==> src/rtl/fp_match_scheduler.sv <==
// Purpose: walks every enrolled identity/template, drives the match core and keeps the best identity score.
// Latency: per template ISSUE + core latency + ACCUM; one NEXT cycle per identity, one DONE cycle per pass.
// Backpressure: waits on the core finish pulse (bounded by TIMEOUT_CYC); abort drops the pass at any time.
module fp_match_scheduler #(
  parameter int TPL_PER_ID  = 3,
  parameter int MAX_IDS     = 15,
  parameter int ID_W        = 4,
  parameter int ADDR_W      = 20,
  parameter int FP_WORDS    = 1600,
  parameter int BASE_ADDR   = 13000,
  parameter int SCORE_W     = 16,
  parameter int TIMEOUT_CYC = 1048576,
  localparam int ACC_W      = SCORE_W + 2
) (
  input  logic               i_clk,
  input  logic               i_rst_n,
  input  logic               i_start,
  input  logic               i_abort,
  input  logic [ID_W-1:0]    i_db_size,
  input  logic [ACC_W-1:0]   i_threshold,
  input  logic               i_agg_mode,
  input  logic               i_early_exit,
  output logic               o_core_start,
  output logic [ADDR_W-1:0]  o_core_addr,
  input  logic               i_core_finish,
  input  logic [SCORE_W-1:0] i_core_score,
  output logic               o_busy,
  output logic               o_done,
  output logic [ID_W-1:0]    o_match_id,
  output logic [ACC_W-1:0]   o_best_score,
  output logic               o_timeout,
  output logic [2:0]         o_state
);

  localparam int TPL_W  = (TPL_PER_ID > 1) ? $clog2(TPL_PER_ID) : 1;
  localparam int WCNT_W = (TIMEOUT_CYC > 2) ? $clog2(TIMEOUT_CYC) : 1;

  localparam logic [TPL_W-1:0]  TPL_LAST  = TPL_W'(TPL_PER_ID - 1);
  localparam logic [WCNT_W-1:0] WCNT_LAST = WCNT_W'(TIMEOUT_CYC - 1);
  localparam logic [ID_W-1:0]   MAX_ID_V  = ID_W'(MAX_IDS);
  localparam logic [ADDR_W-1:0] BASE_V    = ADDR_W'(BASE_ADDR);
  localparam logic [ADDR_W-1:0] STEP_V    = ADDR_W'(FP_WORDS);

  typedef enum logic [2:0] {
    S_IDLE  = 3'd0,
    S_ISSUE = 3'd1,
    S_WAIT  = 3'd2,
    S_ACCUM = 3'd3,
    S_NEXT  = 3'd4,
    S_DONE  = 3'd5
  } state_t;

  state_t state, state_nxt;

  // Pass configuration, frozen at start so mid-pass input changes are ignored
  logic [ID_W-1:0]    db_size_r;
  logic [ACC_W-1:0]   thr_r;
  logic               mode_r;
  logic               ee_r;

  logic [ID_W-1:0]    id_cnt;
  logic [TPL_W-1:0]   tpl_cnt;
  logic [ACC_W-1:0]   acc;
  logic [ACC_W-1:0]   best;
  logic [ID_W-1:0]    best_id;
  logic [ADDR_W-1:0]  addr;
  logic [WCNT_W-1:0]  wait_cnt;
  logic [SCORE_W-1:0] score_r;

  logic               abort_now;
  logic               start_ok;
  logic [ID_W-1:0]    db_clamp;
  logic               wait_expired;
  logic               tpl_more;
  logic               id_last;
  logic [ACC_W-1:0]   score_ext;
  logic [ACC_W-1:0]   acc_upd;
  logic               acc_gt_best;
  logic [ACC_W-1:0]   best_upd;
  logic [ID_W-1:0]    best_id_upd;
  logic [ACC_W-1:0]   best_fin;
  logic [ID_W-1:0]    best_id_fin;
  logic [ADDR_W-1:0]  addr_d;

  assign abort_now    = (state != S_IDLE) && i_abort;
  assign start_ok     = i_start && !i_abort;
  assign db_clamp     = (i_db_size > MAX_ID_V) ? MAX_ID_V : i_db_size;
  assign wait_expired = (wait_cnt == WCNT_LAST);
  assign tpl_more     = (tpl_cnt < TPL_LAST);
  assign id_last      = (id_cnt == (db_size_r - 1'b1));
  assign score_ext    = ACC_W'(score_r);
  assign acc_gt_best  = (acc > best);
  assign best_upd     = acc_gt_best ? acc : best;
  assign best_id_upd  = acc_gt_best ? (id_cnt + 1'b1) : best_id;

  // Result as seen on entry to DONE: an empty database leaves nothing to report
  assign best_fin     = (state == S_NEXT) ? best_upd : '0;
  assign best_id_fin  = (state == S_NEXT) ? best_id_upd : '0;

  // Per-template aggregation: running max or running sum (4 templates cannot overflow ACC_W)
  always_comb begin
    acc_upd = acc;
    if (mode_r) begin
      acc_upd = acc + score_ext;
    end else if (score_ext > acc) begin
      acc_upd = score_ext;
    end
  end

  // Template address walk: reload on start, step by one template after each call
  always_comb begin
    addr_d = addr;
    if (state == S_IDLE && start_ok) begin
      addr_d = BASE_V;
    end else if (state == S_ACCUM) begin
      addr_d = addr + STEP_V;
    end
  end

  // Next-state logic; abort overrides every non-idle transition
  always_comb begin
    state_nxt = state;
    case (state)
      S_IDLE:  if (start_ok) state_nxt = (db_clamp == '0) ? S_DONE : S_ISSUE;
      S_ISSUE: state_nxt = S_WAIT;
      S_WAIT:  if (i_core_finish || wait_expired) state_nxt = S_ACCUM;
      S_ACCUM: state_nxt = tpl_more ? S_ISSUE : S_NEXT;
      S_NEXT: begin
        if (ee_r && (acc > thr_r))  state_nxt = S_DONE;
        else if (id_last)           state_nxt = S_DONE;
        else                        state_nxt = S_ISSUE;
      end
      S_DONE:  state_nxt = S_IDLE;
      default: state_nxt = S_IDLE;
    endcase
    if (abort_now) state_nxt = S_IDLE;
  end

  // State register
  always_ff @(posedge i_clk or negedge i_rst_n) begin
    if (!i_rst_n) state <= S_IDLE;
    else          state <= state_nxt;
  end

  // Datapath: counters, accumulators, core address and pass results
  always_ff @(posedge i_clk or negedge i_rst_n) begin
    if (!i_rst_n) begin
      db_size_r    <= '0;
      thr_r        <= '0;
      mode_r       <= 1'b0;
      ee_r         <= 1'b0;
      id_cnt       <= '0;
      tpl_cnt      <= '0;
      acc          <= '0;
      best         <= '0;
      best_id      <= '0;
      addr         <= '0;
      wait_cnt     <= '0;
      score_r      <= '0;
      o_core_addr  <= '0;
      o_match_id   <= '0;
      o_best_score <= '0;
      o_timeout    <= 1'b0;
    end else if (abort_now) begin
      o_match_id <= '0;
    end else begin
      case (state)
        S_IDLE: begin
          if (start_ok) begin
            db_size_r <= db_clamp;
            thr_r     <= i_threshold;
            mode_r    <= i_agg_mode;
            ee_r      <= i_early_exit;
            id_cnt    <= '0;
            tpl_cnt   <= '0;
            acc       <= '0;
            best      <= '0;
            best_id   <= '0;
            o_timeout <= 1'b0;
          end
        end
        S_ISSUE: wait_cnt <= '0;
        S_WAIT: begin
          wait_cnt <= wait_cnt + 1'b1;
          if (i_core_finish) begin
            score_r <= i_core_score;
          end else if (wait_expired) begin
            score_r   <= '0;
            o_timeout <= 1'b1;
          end
        end
        S_ACCUM: begin
          acc <= acc_upd;
          if (tpl_more) tpl_cnt <= tpl_cnt + 1'b1;
        end
        S_NEXT: begin
          best    <= best_upd;
          best_id <= best_id_upd;
          id_cnt  <= id_cnt + 1'b1;
          tpl_cnt <= '0;
          acc     <= '0;
        end
        default: ;
      endcase

      addr <= addr_d;
      // Core address only moves on the way into ISSUE, so it is stable for the whole call
      if (state_nxt == S_ISSUE) o_core_addr <= addr_d;
      if (state_nxt == S_DONE) begin
        o_best_score <= best_fin;
        o_match_id   <= (best_fin > thr_r) ? best_id_fin : '0;
      end
    end
  end

  assign o_core_start = (state == S_ISSUE);
  assign o_busy       = (state != S_IDLE);
  assign o_done       = (state == S_DONE);
  assign o_state      = state;

endmodule

==> config.mk <==
export PLATFORM = asap7
export DESIGN_NAME = fp_match_scheduler
export DESIGN_NICKNAME = d
export VERILOG_FILES = /design/src/rtl/fp_match_scheduler.sv
export SDC_FILE = /design/constraint.sdc
export NUM_CORES = 1
export LEC_CHECK = 0
export ABC_AREA = 1
export BUFFER_PORTS_ARGS = -buffer_cell BUFx2_ASAP7_75t_R
export CAP_MARGIN = 20
export CORE_MARGIN = 1.2
export CORE_UTILIZATION = 50
export CORNER = BC
export CTS_BUF_LIST = BUFx2_ASAP7_75t_R BUFx4_ASAP7_75t_R BUFx8_ASAP7_75t_R
export CTS_CLUSTER_SIZE = 14
export DETAILED_ROUTE_END_ITERATION = 10
export GPL_ROUTABILITY_DRIVEN = 0
export PLACE_DENSITY = 0.72
export SYNTH_ARGS = -nofsm -noshare
export SYNTH_HDL_FRONTEND = slang
export SYNTH_SLANG_ARGS = --single-unit
==> constraint.sdc <==
# times in ps, capacitances in fF
create_clock -name i_clk -period 410 [get_ports i_clk]
set_input_delay 61.5 -clock i_clk [delete_from_list [all_inputs] [get_ports i_clk]]
set_output_delay 61.5 -clock i_clk [all_outputs]
set_load 1 [all_outputs]
==> flow_summary.toml, run 1 <==
[status]
outcome = "finished, final reports clean"

[worst_setup_path]
critPathLaunchType = "flop"
crit_end = "o_core_addr[8]"
critPathSlowestCell = "DFFASRHQNx1"
worst-path-stages = 15
reg2reg_to = "o_core_addr[8]"
reg2reg_depth = 15
cp.arrival_ps = 450
ff2ff_setup_slack_ps = 15
startpoint = "acc[13]"
timing.rr.start = "acc[13]"
cp_num_buf_inv = 2
path_max_fanout = 40
crit_type = "flop to flop"
crit_family = "simple AND/OR/NAND/NOR gates"
critPathMaxStageDelay_ps = 66
cpMostUsedCell = "OAI21x1"
end_kind = "flop"
path_cells = "INVx1, NOR2x1, OR4x1, OR3x1, NOR2x1, OAI21x1, AOI21x1, OAI21x1, AOI21x1, OAI21x1, AOI21x1, NOR2x1, BUFx6f, NAND2x1, OAI21x1"
cp.required_ps = 464

[clocking]
clk_pin_slew_worst_paths_ps = 18
cts.path.max_buffers = 2
cts_tree = "done"
clock-sinks = 172
cts_resized = 0
cts_hold_buffers = 0
postCtsSetupBuffers = 0
cts-root-buf = "BUFx4"
numCtsBuffers = 17
htree_levels = 4
insertion_delay_ps = 63

[global_routing]
grt_pass1_wl_mm = 5.63
grt_use_total_pct = 9.91
grt_pass1_vias = 11100
grt_max_degree = 132
gr-total-overflow = 0

[synth]
syn_inst = 1338
async_reset_ff_share_pct = 100
ys_dominant_reg_cell = "DFFASRHQNx1"
synth.ff_latch_count = 172
synth_area_um2 = 173
yosys_warnings = 1
ys_types = 44
synth_area_per_cell_um2 = 0.130
synth-seq-area-share_pct = 37.6

[die]
core_um2 = 340
dieWidth_um = 21.0
start_util_pct = 51.0
die_area_um2 = 442
rows = 68
chipHeight_um = 21.0
io_pins = 94

[timing]
hold_violations = 0
finalSetupViolCount = 0
setup_tns_ps = 0
fmax_mhz = 2530
timing.final.max_slew_violations = 0
post-route-period-util_pct = 96.4
finClkSkew_ps = 5.86
min_period_ps = 395
tightest_slew_ps = 154
relSlewSlack_pct = 51.9
grt_setup_unrepaired = "no"

[pwr]
p_leak_nw = 101
combPwrFrac_pct = 57.8
switching_power_mw = 1.58
ir_drop_uv = 5460
power_frac_seq_pct = 27.4
power_frac_clock_pct = 14.8
intPower_mw = 1.61
p_sw_share_pct = 49.6
p_per_area_nw_per_um2 = 16500

[drt]
drt_iter0_drc = 241
antenna_left = 0
drt-wirelength-per-cell_um = 2.02
first_pass_iters = 4
drc = 0
vias_per_cell = 6.92
finalWirelength_mm = 3.51
via_count = 12000

[final_layout]
n_antenna_cell = 0
nNetsFinal = 1637
area_delta_synth_final_pct = 11.8
drive_gt1_share_pct = 19.1
fin_area_um2 = 194

[placed_design]
place_hpwl_mm = 2.68
post_dp_cell_area_um2 = 189
port_buffers = 93

[flow_run]
drv_cap = 0

[min_path]
hp-class = "primary input to flop"
==> cell type report <==
cell class                      instances  area, µm²
Clock buffer                           20       3.22
Clock inverter                         11       1.46
Fill cell                            1851        146
Inverter                              209       9.24
Multi-Input combinational cell        889       92.8
Sequential cell                       172       65.2
Tap cell                              136       3.97
Tie cell                              172       7.52
Timing Repair Buffer                  128       10.4
==> cells in the final DEF (no fill, tap or decap), types with 3 or more instances in the layout <==
master,instances
INVx2,8
BUFx6f,5
INVx5,5
OR2x2,3
BUFx3,30
INVx1,203
XOR2x2,17
XNOR2x1,4
NOR3x1,4
NOR2x2,13
NAND3x1,14
AO22x1,5
NAND2x2,13
BUFx2,94
XOR2x1,8
AND2x2,37
AOI22x1,12
FAx1,3
AO32x1,8
AO221x1,4
OR5x1,7
AND4x1,3
TIEHIx1,172
XNOR2x2,17
AO21x1,139
BUFx8,17
NOR2x1,163
OR4x1,5
AOI211x1,3
AND3x1,64
DFFASRHQNx1,172
OA211x2,9
OAI22x1,4
OAI21x1,101
NAND2x1,135
OA21x2,16
MAJx2,12
AOI21x1,58
==> registers in the layout, indices dropped and copies added (netlist names), 2 cells and up <==
register	flops
addr	20
o_core_addr	20
wait_cnt	20
acc	18
best	18
o_best_score	18
thr_r	18
score_r	16
best_id	4
db_size_r	4
id_cnt	4
o_match_id	4
o_state	3
tpl_cnt	2
==> worst min path at each step <==
stage | depth (start not counted) | end | from
CTS | 2 | thr_r[14] | i_threshold[14]
finish | 2 | thr_r[14] | i_threshold[14]
global placement | 1 | o_core_addr[12] | o_core_addr[12]
detailed placement | 1 | o_core_addr[14] | o_core_addr[14]
floorplan | 1 | wait_cnt[16] | wait_cnt[16]
global route | 2 | thr_r[14] | i_threshold[14]
==> logic make-up (layout without fill, tap and decap cells) <==
family	after synthesis	count (layout)	synth area share, %
buffers and inverters	276	368	8.83
AOI/OAI and AO/OA	362	362	22.5
and+or+nand+nor	466	466	25.4
adders and majority gates	15	15	1.26
xor gates and xnor gates	46	46	4.36
DFF	172	172	37.6
other	1	172	0.0252
==> stage by stage <==
step           setup slack, ps  hold slack (ps)  std cells  power, mW  util, %
6_report                  14.6             9.08       1737       3.19     57.0
5_1_grt                   5.39             4.97       1737       3.31     57.0
4_1_cts                   29.2             6.39       1736       3.19     56.9
3_5_place_dp              32.7             38.1       1705       2.72     55.5
3_3_place_gp              38.1             37.9       1705       2.70     55.5
2_1_floorplan             73.6             36.8       1509       2.54        -
==> Yosys cell counts, types with 14 or more instances <==
| master | n | area share [%] |
|---|---|---|
| INVx1 | 203 | 5.1 |
| DFFASRHQNx1 | 172 | 38 |
| NOR2x1 | 163 | 8.2 |
| AO21x1 | 139 | 7.0 |
| NAND2x1 | 135 | 6.8 |
| OAI21x1 | 101 | 6.8 |
| AND3x1 | 65 | 3.3 |
| AOI21x1 | 58 | 3.9 |
| BUFx2 | 41 | 1.7 |
| AND2x2 | 37 | 1.9 |
| XNOR2x2 | 17 | 1.6 |
| XOR2x2 | 17 | 1.6 |
| OA21x2 | 16 | 0.94 |
| NAND3x1 | 14 | 1.3 |
==> worst reg2reg max path, stage by stage (launching register included) <==
cell         delay, ps
DFFASRHQNx1         66
INVx1               31
NOR2x1              15
OR4x1               32
OR3x1               29
NOR2x1              16
OAI21x1             12
AOI21x1             11
OAI21x1              9
AOI21x1             13
OAI21x1             13
AOI21x1             39
NOR2x1              20
BUFx6f              25
NAND2x1             49
OAI21x1             11
==> per-layer routing <==
| metal | track usage, % | vias up | wire length (µm) |
|---|---|---|---|
| M1 | - | 4614 | - |
| M2 | 23.2 | 6762 | 1320 |
| M3 | 20.6 | 572 | 1800 |
| M4 | 2.39 | 73 | 307 |
| M5 | 2.06 | 2 | 74 |
| M6 | 0 | 2 | 0 |
| M7 | 0 | - | 2 |
==> power by group through the flow <==
stage	logic, mW	clock network (mW)	registers [mW]
global placement	1.82	0	0.886
CTS	1.84	0.477	0.876
floorplan	1.72	0	0.817
detailed placement	1.83	0	0.886
finish	1.84	0.474	0.874
global route	1.93	0.495	0.886
Note: power is estimated with default switching activity, not from simulation.
==> inputs of run 2 (changes only) <==
CORE_MARGIN = 2   (was 1.2)
==> flow_summary.toml, run 2 (synthesis gave the netlist of run 1 again) <==
[clocking]
cts.path.max_buffers = 2
insertion_delay_ps = 63
cts_hold_buffers = 0
cts_resized = 0
htree_levels = 4
cts_tree = "done"
postCtsSetupBuffers = 0
clk_pin_slew_worst_paths_ps = 18
numCtsBuffers = 17
clock-sinks = 172
cts-root-buf = "BUFx4"

[worst_setup_path]
path_max_fanout = 29
critPathSlowestCell = "DFFASRHQNx1"
critPathMaxStageDelay_ps = 69
timing.rr.start = "acc[11]"
cp.arrival_ps = 430
crit_type = "flop to flop"
end_kind = "flop"
startpoint = "acc[11]"
path_cells = "BUFx3, INVx1, NOR2x1, AO21x1, OR3x1, NOR2x1, AND4x1, AO21x1, AOI21x1, OAI21x1, AOI21x1, BUFx3, NAND2x2, BUFx6f, NAND2x1, OAI21x1"
cp.required_ps = 455
critPathLaunchType = "flop"
reg2reg_depth = 16

[placed_design]
port_buffers = 93
dpl.cell_count = 1708
place_hpwl_mm = 2.81
dp_slack_ps = 35.3

[timing]
tightest_slew_ps = 161
fin_ws_ps = 25.3
setup_tns_ps = 0
hold_violations = 0
finClkSkew_ps = 5.96
fmax_mhz = 2600
relSlewSlack_pct = 49.6
post-route-period-util_pct = 93.8
min_period_ps = 385
grt_setup_unrepaired = "no"
timing.final.max_slew_violations = 0
hold_ws_ps = 3.85
finalSetupViolCount = 0

[drt]
vias_per_cell = 6.96
antenna_left = 0
first_pass_iters = 4
drc = 0
drt-wirelength-per-cell_um = 2.07
via_count = 12100
finalWirelength_mm = 3.60
drt_iter0_drc = 243

[pwr]
p_leak_nw = 101
ir_drop_uv = 7070
p_per_area_nw_per_um2 = 16500

[final_layout]
multi_input_area_um2 = 92.8
num-fill-cells = 1837
regArea_um2 = 65.2
area_delta_synth_final_pct = 12.7
drive_gt1_share_pct = 19.2
layout.cells.most_common = "INVx1"
nNetsFinal = 1639
reg_top3 = "addr: 20 flops, o_core_addr: 20 flops, wait_cnt: 20 flops"
n_antenna_cell = 0
layout_common_cells = "203 x INVx1, 172 x DFFASRHQNx1, 172 x TIEHIx1"
utilization_pct = 57.4
final_cells = 1740

[die]
io_pins = 94
core_um2 = 340
chipHeight_um = 22.6
dieWidth_um = 22.6
start_util_pct = 51.0
rows = 68
die_area_um2 = 511

[global_routing]
grt_pass1_wl_mm = 5.79
grt_use_total_pct = 8.71
grt_pass1_vias = 11100
grt_max_degree = 61
gr-total-overflow = 0

[flow_run]
drv_cap = 0

[status]
outcome = "finished, final reports clean"

[min_path]
hp-class = "primary input to async pin"
## run 2: layout make-up
type                            count  area share (%)
Clock inverter                     15            1.81
Timing Repair Buffer              130            5.23
Clock buffer                       17            1.49
Tap cell                          136            2.03
Tie cell                          172            3.85
Inverter                          209            4.73
Multi-Input combinational cell    889            47.5
Sequential cell                   172            33.4
## run 2: metrics by stage
stage          power [mW]  area [µm²]
2_1_floorplan        2.54         181
3_3_place_gp         2.72         189
3_5_place_dp         2.73         189
4_1_cts              3.23         195
5_1_grt              3.35         195
6_report             3.23         195
## run 2: path summary, 6_finish.rpt
kind	to	slack, ps
worst max-delay path	o_best_score[4]	25
worst min-delay path	wait_cnt[4]	4
worst max register to register	o_best_score[4]	25
worst min register to register	o_core_addr[12]	38
max in group asynchronous	best_id[2]	287
min in group i_clk	thr_r[5]	10
## run 2: power by group
part           internal (mW)  leakage (nW)  switching, mW
logic                  0.732          78.8           1.12
registers              0.665          18.1          0.212
clock network          0.217          3.92          0.287
## run 2: critical path: cells and delay by family (launching register included)
kind	cells	cell delay [ps]
buffers and inverters	4	90
AOI/OAI and AO/OA	6	80
DFF	1	69
and+or+nand+nor	6	103
## run 2: layer usage
layer  track usage (%)  vias up  wire length [µm]
M1                   -     4622                 -
M2                19.7     6817              1330
M3                18.2      595              1850
M4                2.57       81               335
M5                1.85        0                87
M6                   0        0                 0
M7                   0        -                 0
==> inputs of run 3 (changes only) <==
ABC_AREA = not set   (was 1)
CTS_CLUSTER_DIAMETER = 25   (was not set)
==> flow_summary.toml, run 3 <==
[final_layout]
area_delta_synth_final_pct = 13.7
num-fill-cells = 1801
n_antenna_cell = 0
layout_common_cells = "172 x DFFASRHQNx1, 172 x TIEHIx1, 129 x AO21x1"
utilization_pct = 58.4
reg_top3 = "addr: 20 flops, o_core_addr: 20 flops, wait_cnt: 20 flops"
nNetsFinal = 1554
drive_gt1_share_pct = 31.5

[worst_setup_path]
critPathMaxStageDelay_ps = 62
cpMostUsedCell = "OA211x2"
crit_type = "flop to flop"
crit_family = "compound AO/OA/AOI/OAI gates"
critPathSlowestCell = "DFFASRHQNx1"
path_cells = "XNOR2x1, OA211x2, AND3x4, AO22x1, AO211x2, NAND2x1, OA211x2, XNOR2x2, OR4x1, OR3x1, OA211x2, AO32x1"
cp.required_ps = 467
end_kind = "flop"
path_max_fanout = 17
cp.arrival_ps = 460
critPathLaunchType = "flop"
cp_num_buf_inv = 0

[global_routing]
grt_max_degree = 73
gr-total-overflow = 0
grt_use_total_pct = 9.68
grt_pass1_wl_mm = 6.36
grt_pass1_vias = 11800

[pwr]
p_leak_nw = 107
switching_power_mw = 1.36
intPower_mw = 1.67
combPwrFrac_pct = 55.5
p_sw_share_pct = 44.9
power_frac_seq_pct = 27.5
p_per_area_nw_per_um2 = 15600
ir_drop_uv = 4670
power_frac_clock_pct = 17.0

[synth]
synth_comb_area_leader = "compound AO/OA/AOI/OAI gates"
syn_inst = 1249
synth-seq-area-share_pct = 38.1
synth_xor_area_share_pct = 6.24
ys_dominant_reg_cell = "DFFASRHQNx1"
synth.ff_latch_count = 172
async_reset_ff_share_pct = 100
synth_compound_area_share_pct = 24.9
synth_area_per_cell_um2 = 0.137
ys_types = 47
synthAdderAreaFrac_pct = 1.97
yosys.area_share.simple_pct = 21.4
synth.most_common_cell = "DFFASRHQNx1"
yosys_warnings = 1
synthTopCellsByArea = "DFFASRHQNx1 38%, AO21x1 6.6%, XNOR2x2 4.7%"
synthTopCellsByCount = "172 x DFFASRHQNx1, 129 x AO21x1, 129 x INVx1"
synth_top_area_share_pct = 38.1
yosysTopAreaCell = "DFFASRHQNx1"
synth_area_um2 = 171

[clocking]
cts_hold_buffers = 0
clock-sinks = 172
clk_pin_slew_worst_paths_ps = 15
cts_tree = "done"
htree_levels = 4
cts-root-buf = "BUFx4"
insertion_delay_ps = 63
cts.path.max_buffers = 2
numCtsBuffers = 17

[drt]
drc = 0
first_pass_iters = 4
drt-wirelength-per-cell_um = 2.49
vias_per_cell = 7.94
antenna_left = 0
finalWirelength_mm = 4.12
drt_iter0_drc = 369
via_count = 13100

[timing]
min_period_ps = 403
setup_tns_ps = 0
grt_setup_unrepaired = "no"
hold_violations = 0
post-route-period-util_pct = 98.4
fmax_mhz = 2480
tightest_slew_ps = 144
finClkSkew_ps = 5.80
timing.final.max_slew_violations = 0
finalSetupViolCount = 0
relSlewSlack_pct = 55.1

[die]
die_area_um2 = 506
io_pins = 94
rows = 67
start_util_pct = 51.3
dieWidth_um = 22.5
core_um2 = 333
chipHeight_um = 22.5

[placed_design]
port_buffers = 93
place_hpwl_mm = 3.11

[min_path]
hp-class = "primary input to async pin"

[flow_run]
drv_cap = 0

[status]
outcome = "finished, final reports clean"
-- run 3: repair_timing --
item,in CTS,in global routing
endpoints found under the setup margin,1,6
setup buffers,0,8
pin swaps,1,8
resized for setup,0,1
-- run 3: path summary, 6_finish.rpt --
kind | from | to | slack (ps) | cells after the start
max in group asynchronous | i_rst_n | best_id[0] | 301 | 2
worst min register to register | addr[3] | addr[3] | 36 | 1
worst max-delay path | acc[4] | o_match_id[0] | 7 | 12
worst max register to register | acc[4] | o_match_id[0] | 7 | 12
worst min-delay path | i_rst_n | score_r[10] | 3 | 1
min in group i_clk | i_threshold[15] | thr_r[15] | 11 | 2
-- run 3: metrics by stage --
| stage | cell area [µm²] | cells | hold WS, ps | total power [mW] | setup slack, ps |
|---|---|---|---|---|---|
| finish | 194 | 1653 | 2.58 | 3.03 | 6.54 |
| global placement | 187 | 1613 | 35.8 | 2.48 | 9.50 |
| global route | 194 | 1653 | 0.0775 | 3.12 | 0.525 |
| floorplan | 178 | 1420 | 34.5 | 2.28 | 0.995 |
| CTS | 194 | 1645 | 6.31 | 3.01 | 3.28 |
| detailed placement | 187 | 1613 | 35.9 | 2.50 | 5.81 |
-- run 3: layout make-up --
class / count / area (µm²) / share of cell area, %
clock inverter: 14 / 3.30 / 1.70
multi-input combinational: 855 / 93.1 / 47.9
tap: 134 / 3.91 / 2.01
sequential: 172 / 65.2 / 33.5
tie: 172 / 7.52 / 3.87
clock buffer: 18 / 3.08 / 1.58
inverter: 134 / 5.95 / 3.06
timing repair buffer: 154 / 12.4 / 6.36
-- run 3: logic make-up (layout without fill, tap and decap cells) --
kind of cell | Yosys count | count (layout)
XOR/XNOR | 66 | 66
AND/OR/NAND/NOR | 399 | 399
adder cells (fa/ha/maj) | 24 | 24
flip-flops | 172 | 172
buffers and inverters | 221 | 320
other | 1 | 172
AO/OA/AOI/OAI | 366 | 366
-- run 3: layer usage --
metal  vias up  global-route usage, %  wire length, µm
M5           0                   1.98              101
M2        7373                   21.5             1460
M6           0                      0                0
M3         931                   20.5             2110
M7           -                      0                0
M4         105                   2.97              452
M1        4723                      -                -
-- run 3: power groups by stage --
stage / Clock, mW / Combinational, mW / Sequential [mW]
finish: 0.516 / 1.68 / 0.833
global route: 0.539 / 1.74 / 0.844
CTS: 0.521 / 1.66 / 0.833
detailed placement: 0 / 1.65 / 0.845
global placement: 0 / 1.64 / 0.844
floorplan: 0 / 1.50 / 0.772
-- run 3: worst register-to-register path, stage delays in order, from the launching register on --
cell and delay (ps):
DFFASRHQNx1 62, XNOR2x1 24, OA211x2 29, AND3x4 20
AO22x1 24, AO211x2 36, NAND2x1 33, OA211x2 33
XNOR2x2 27, OR4x1 30, OR3x1 28, OA211x2 29
AO32x1 25
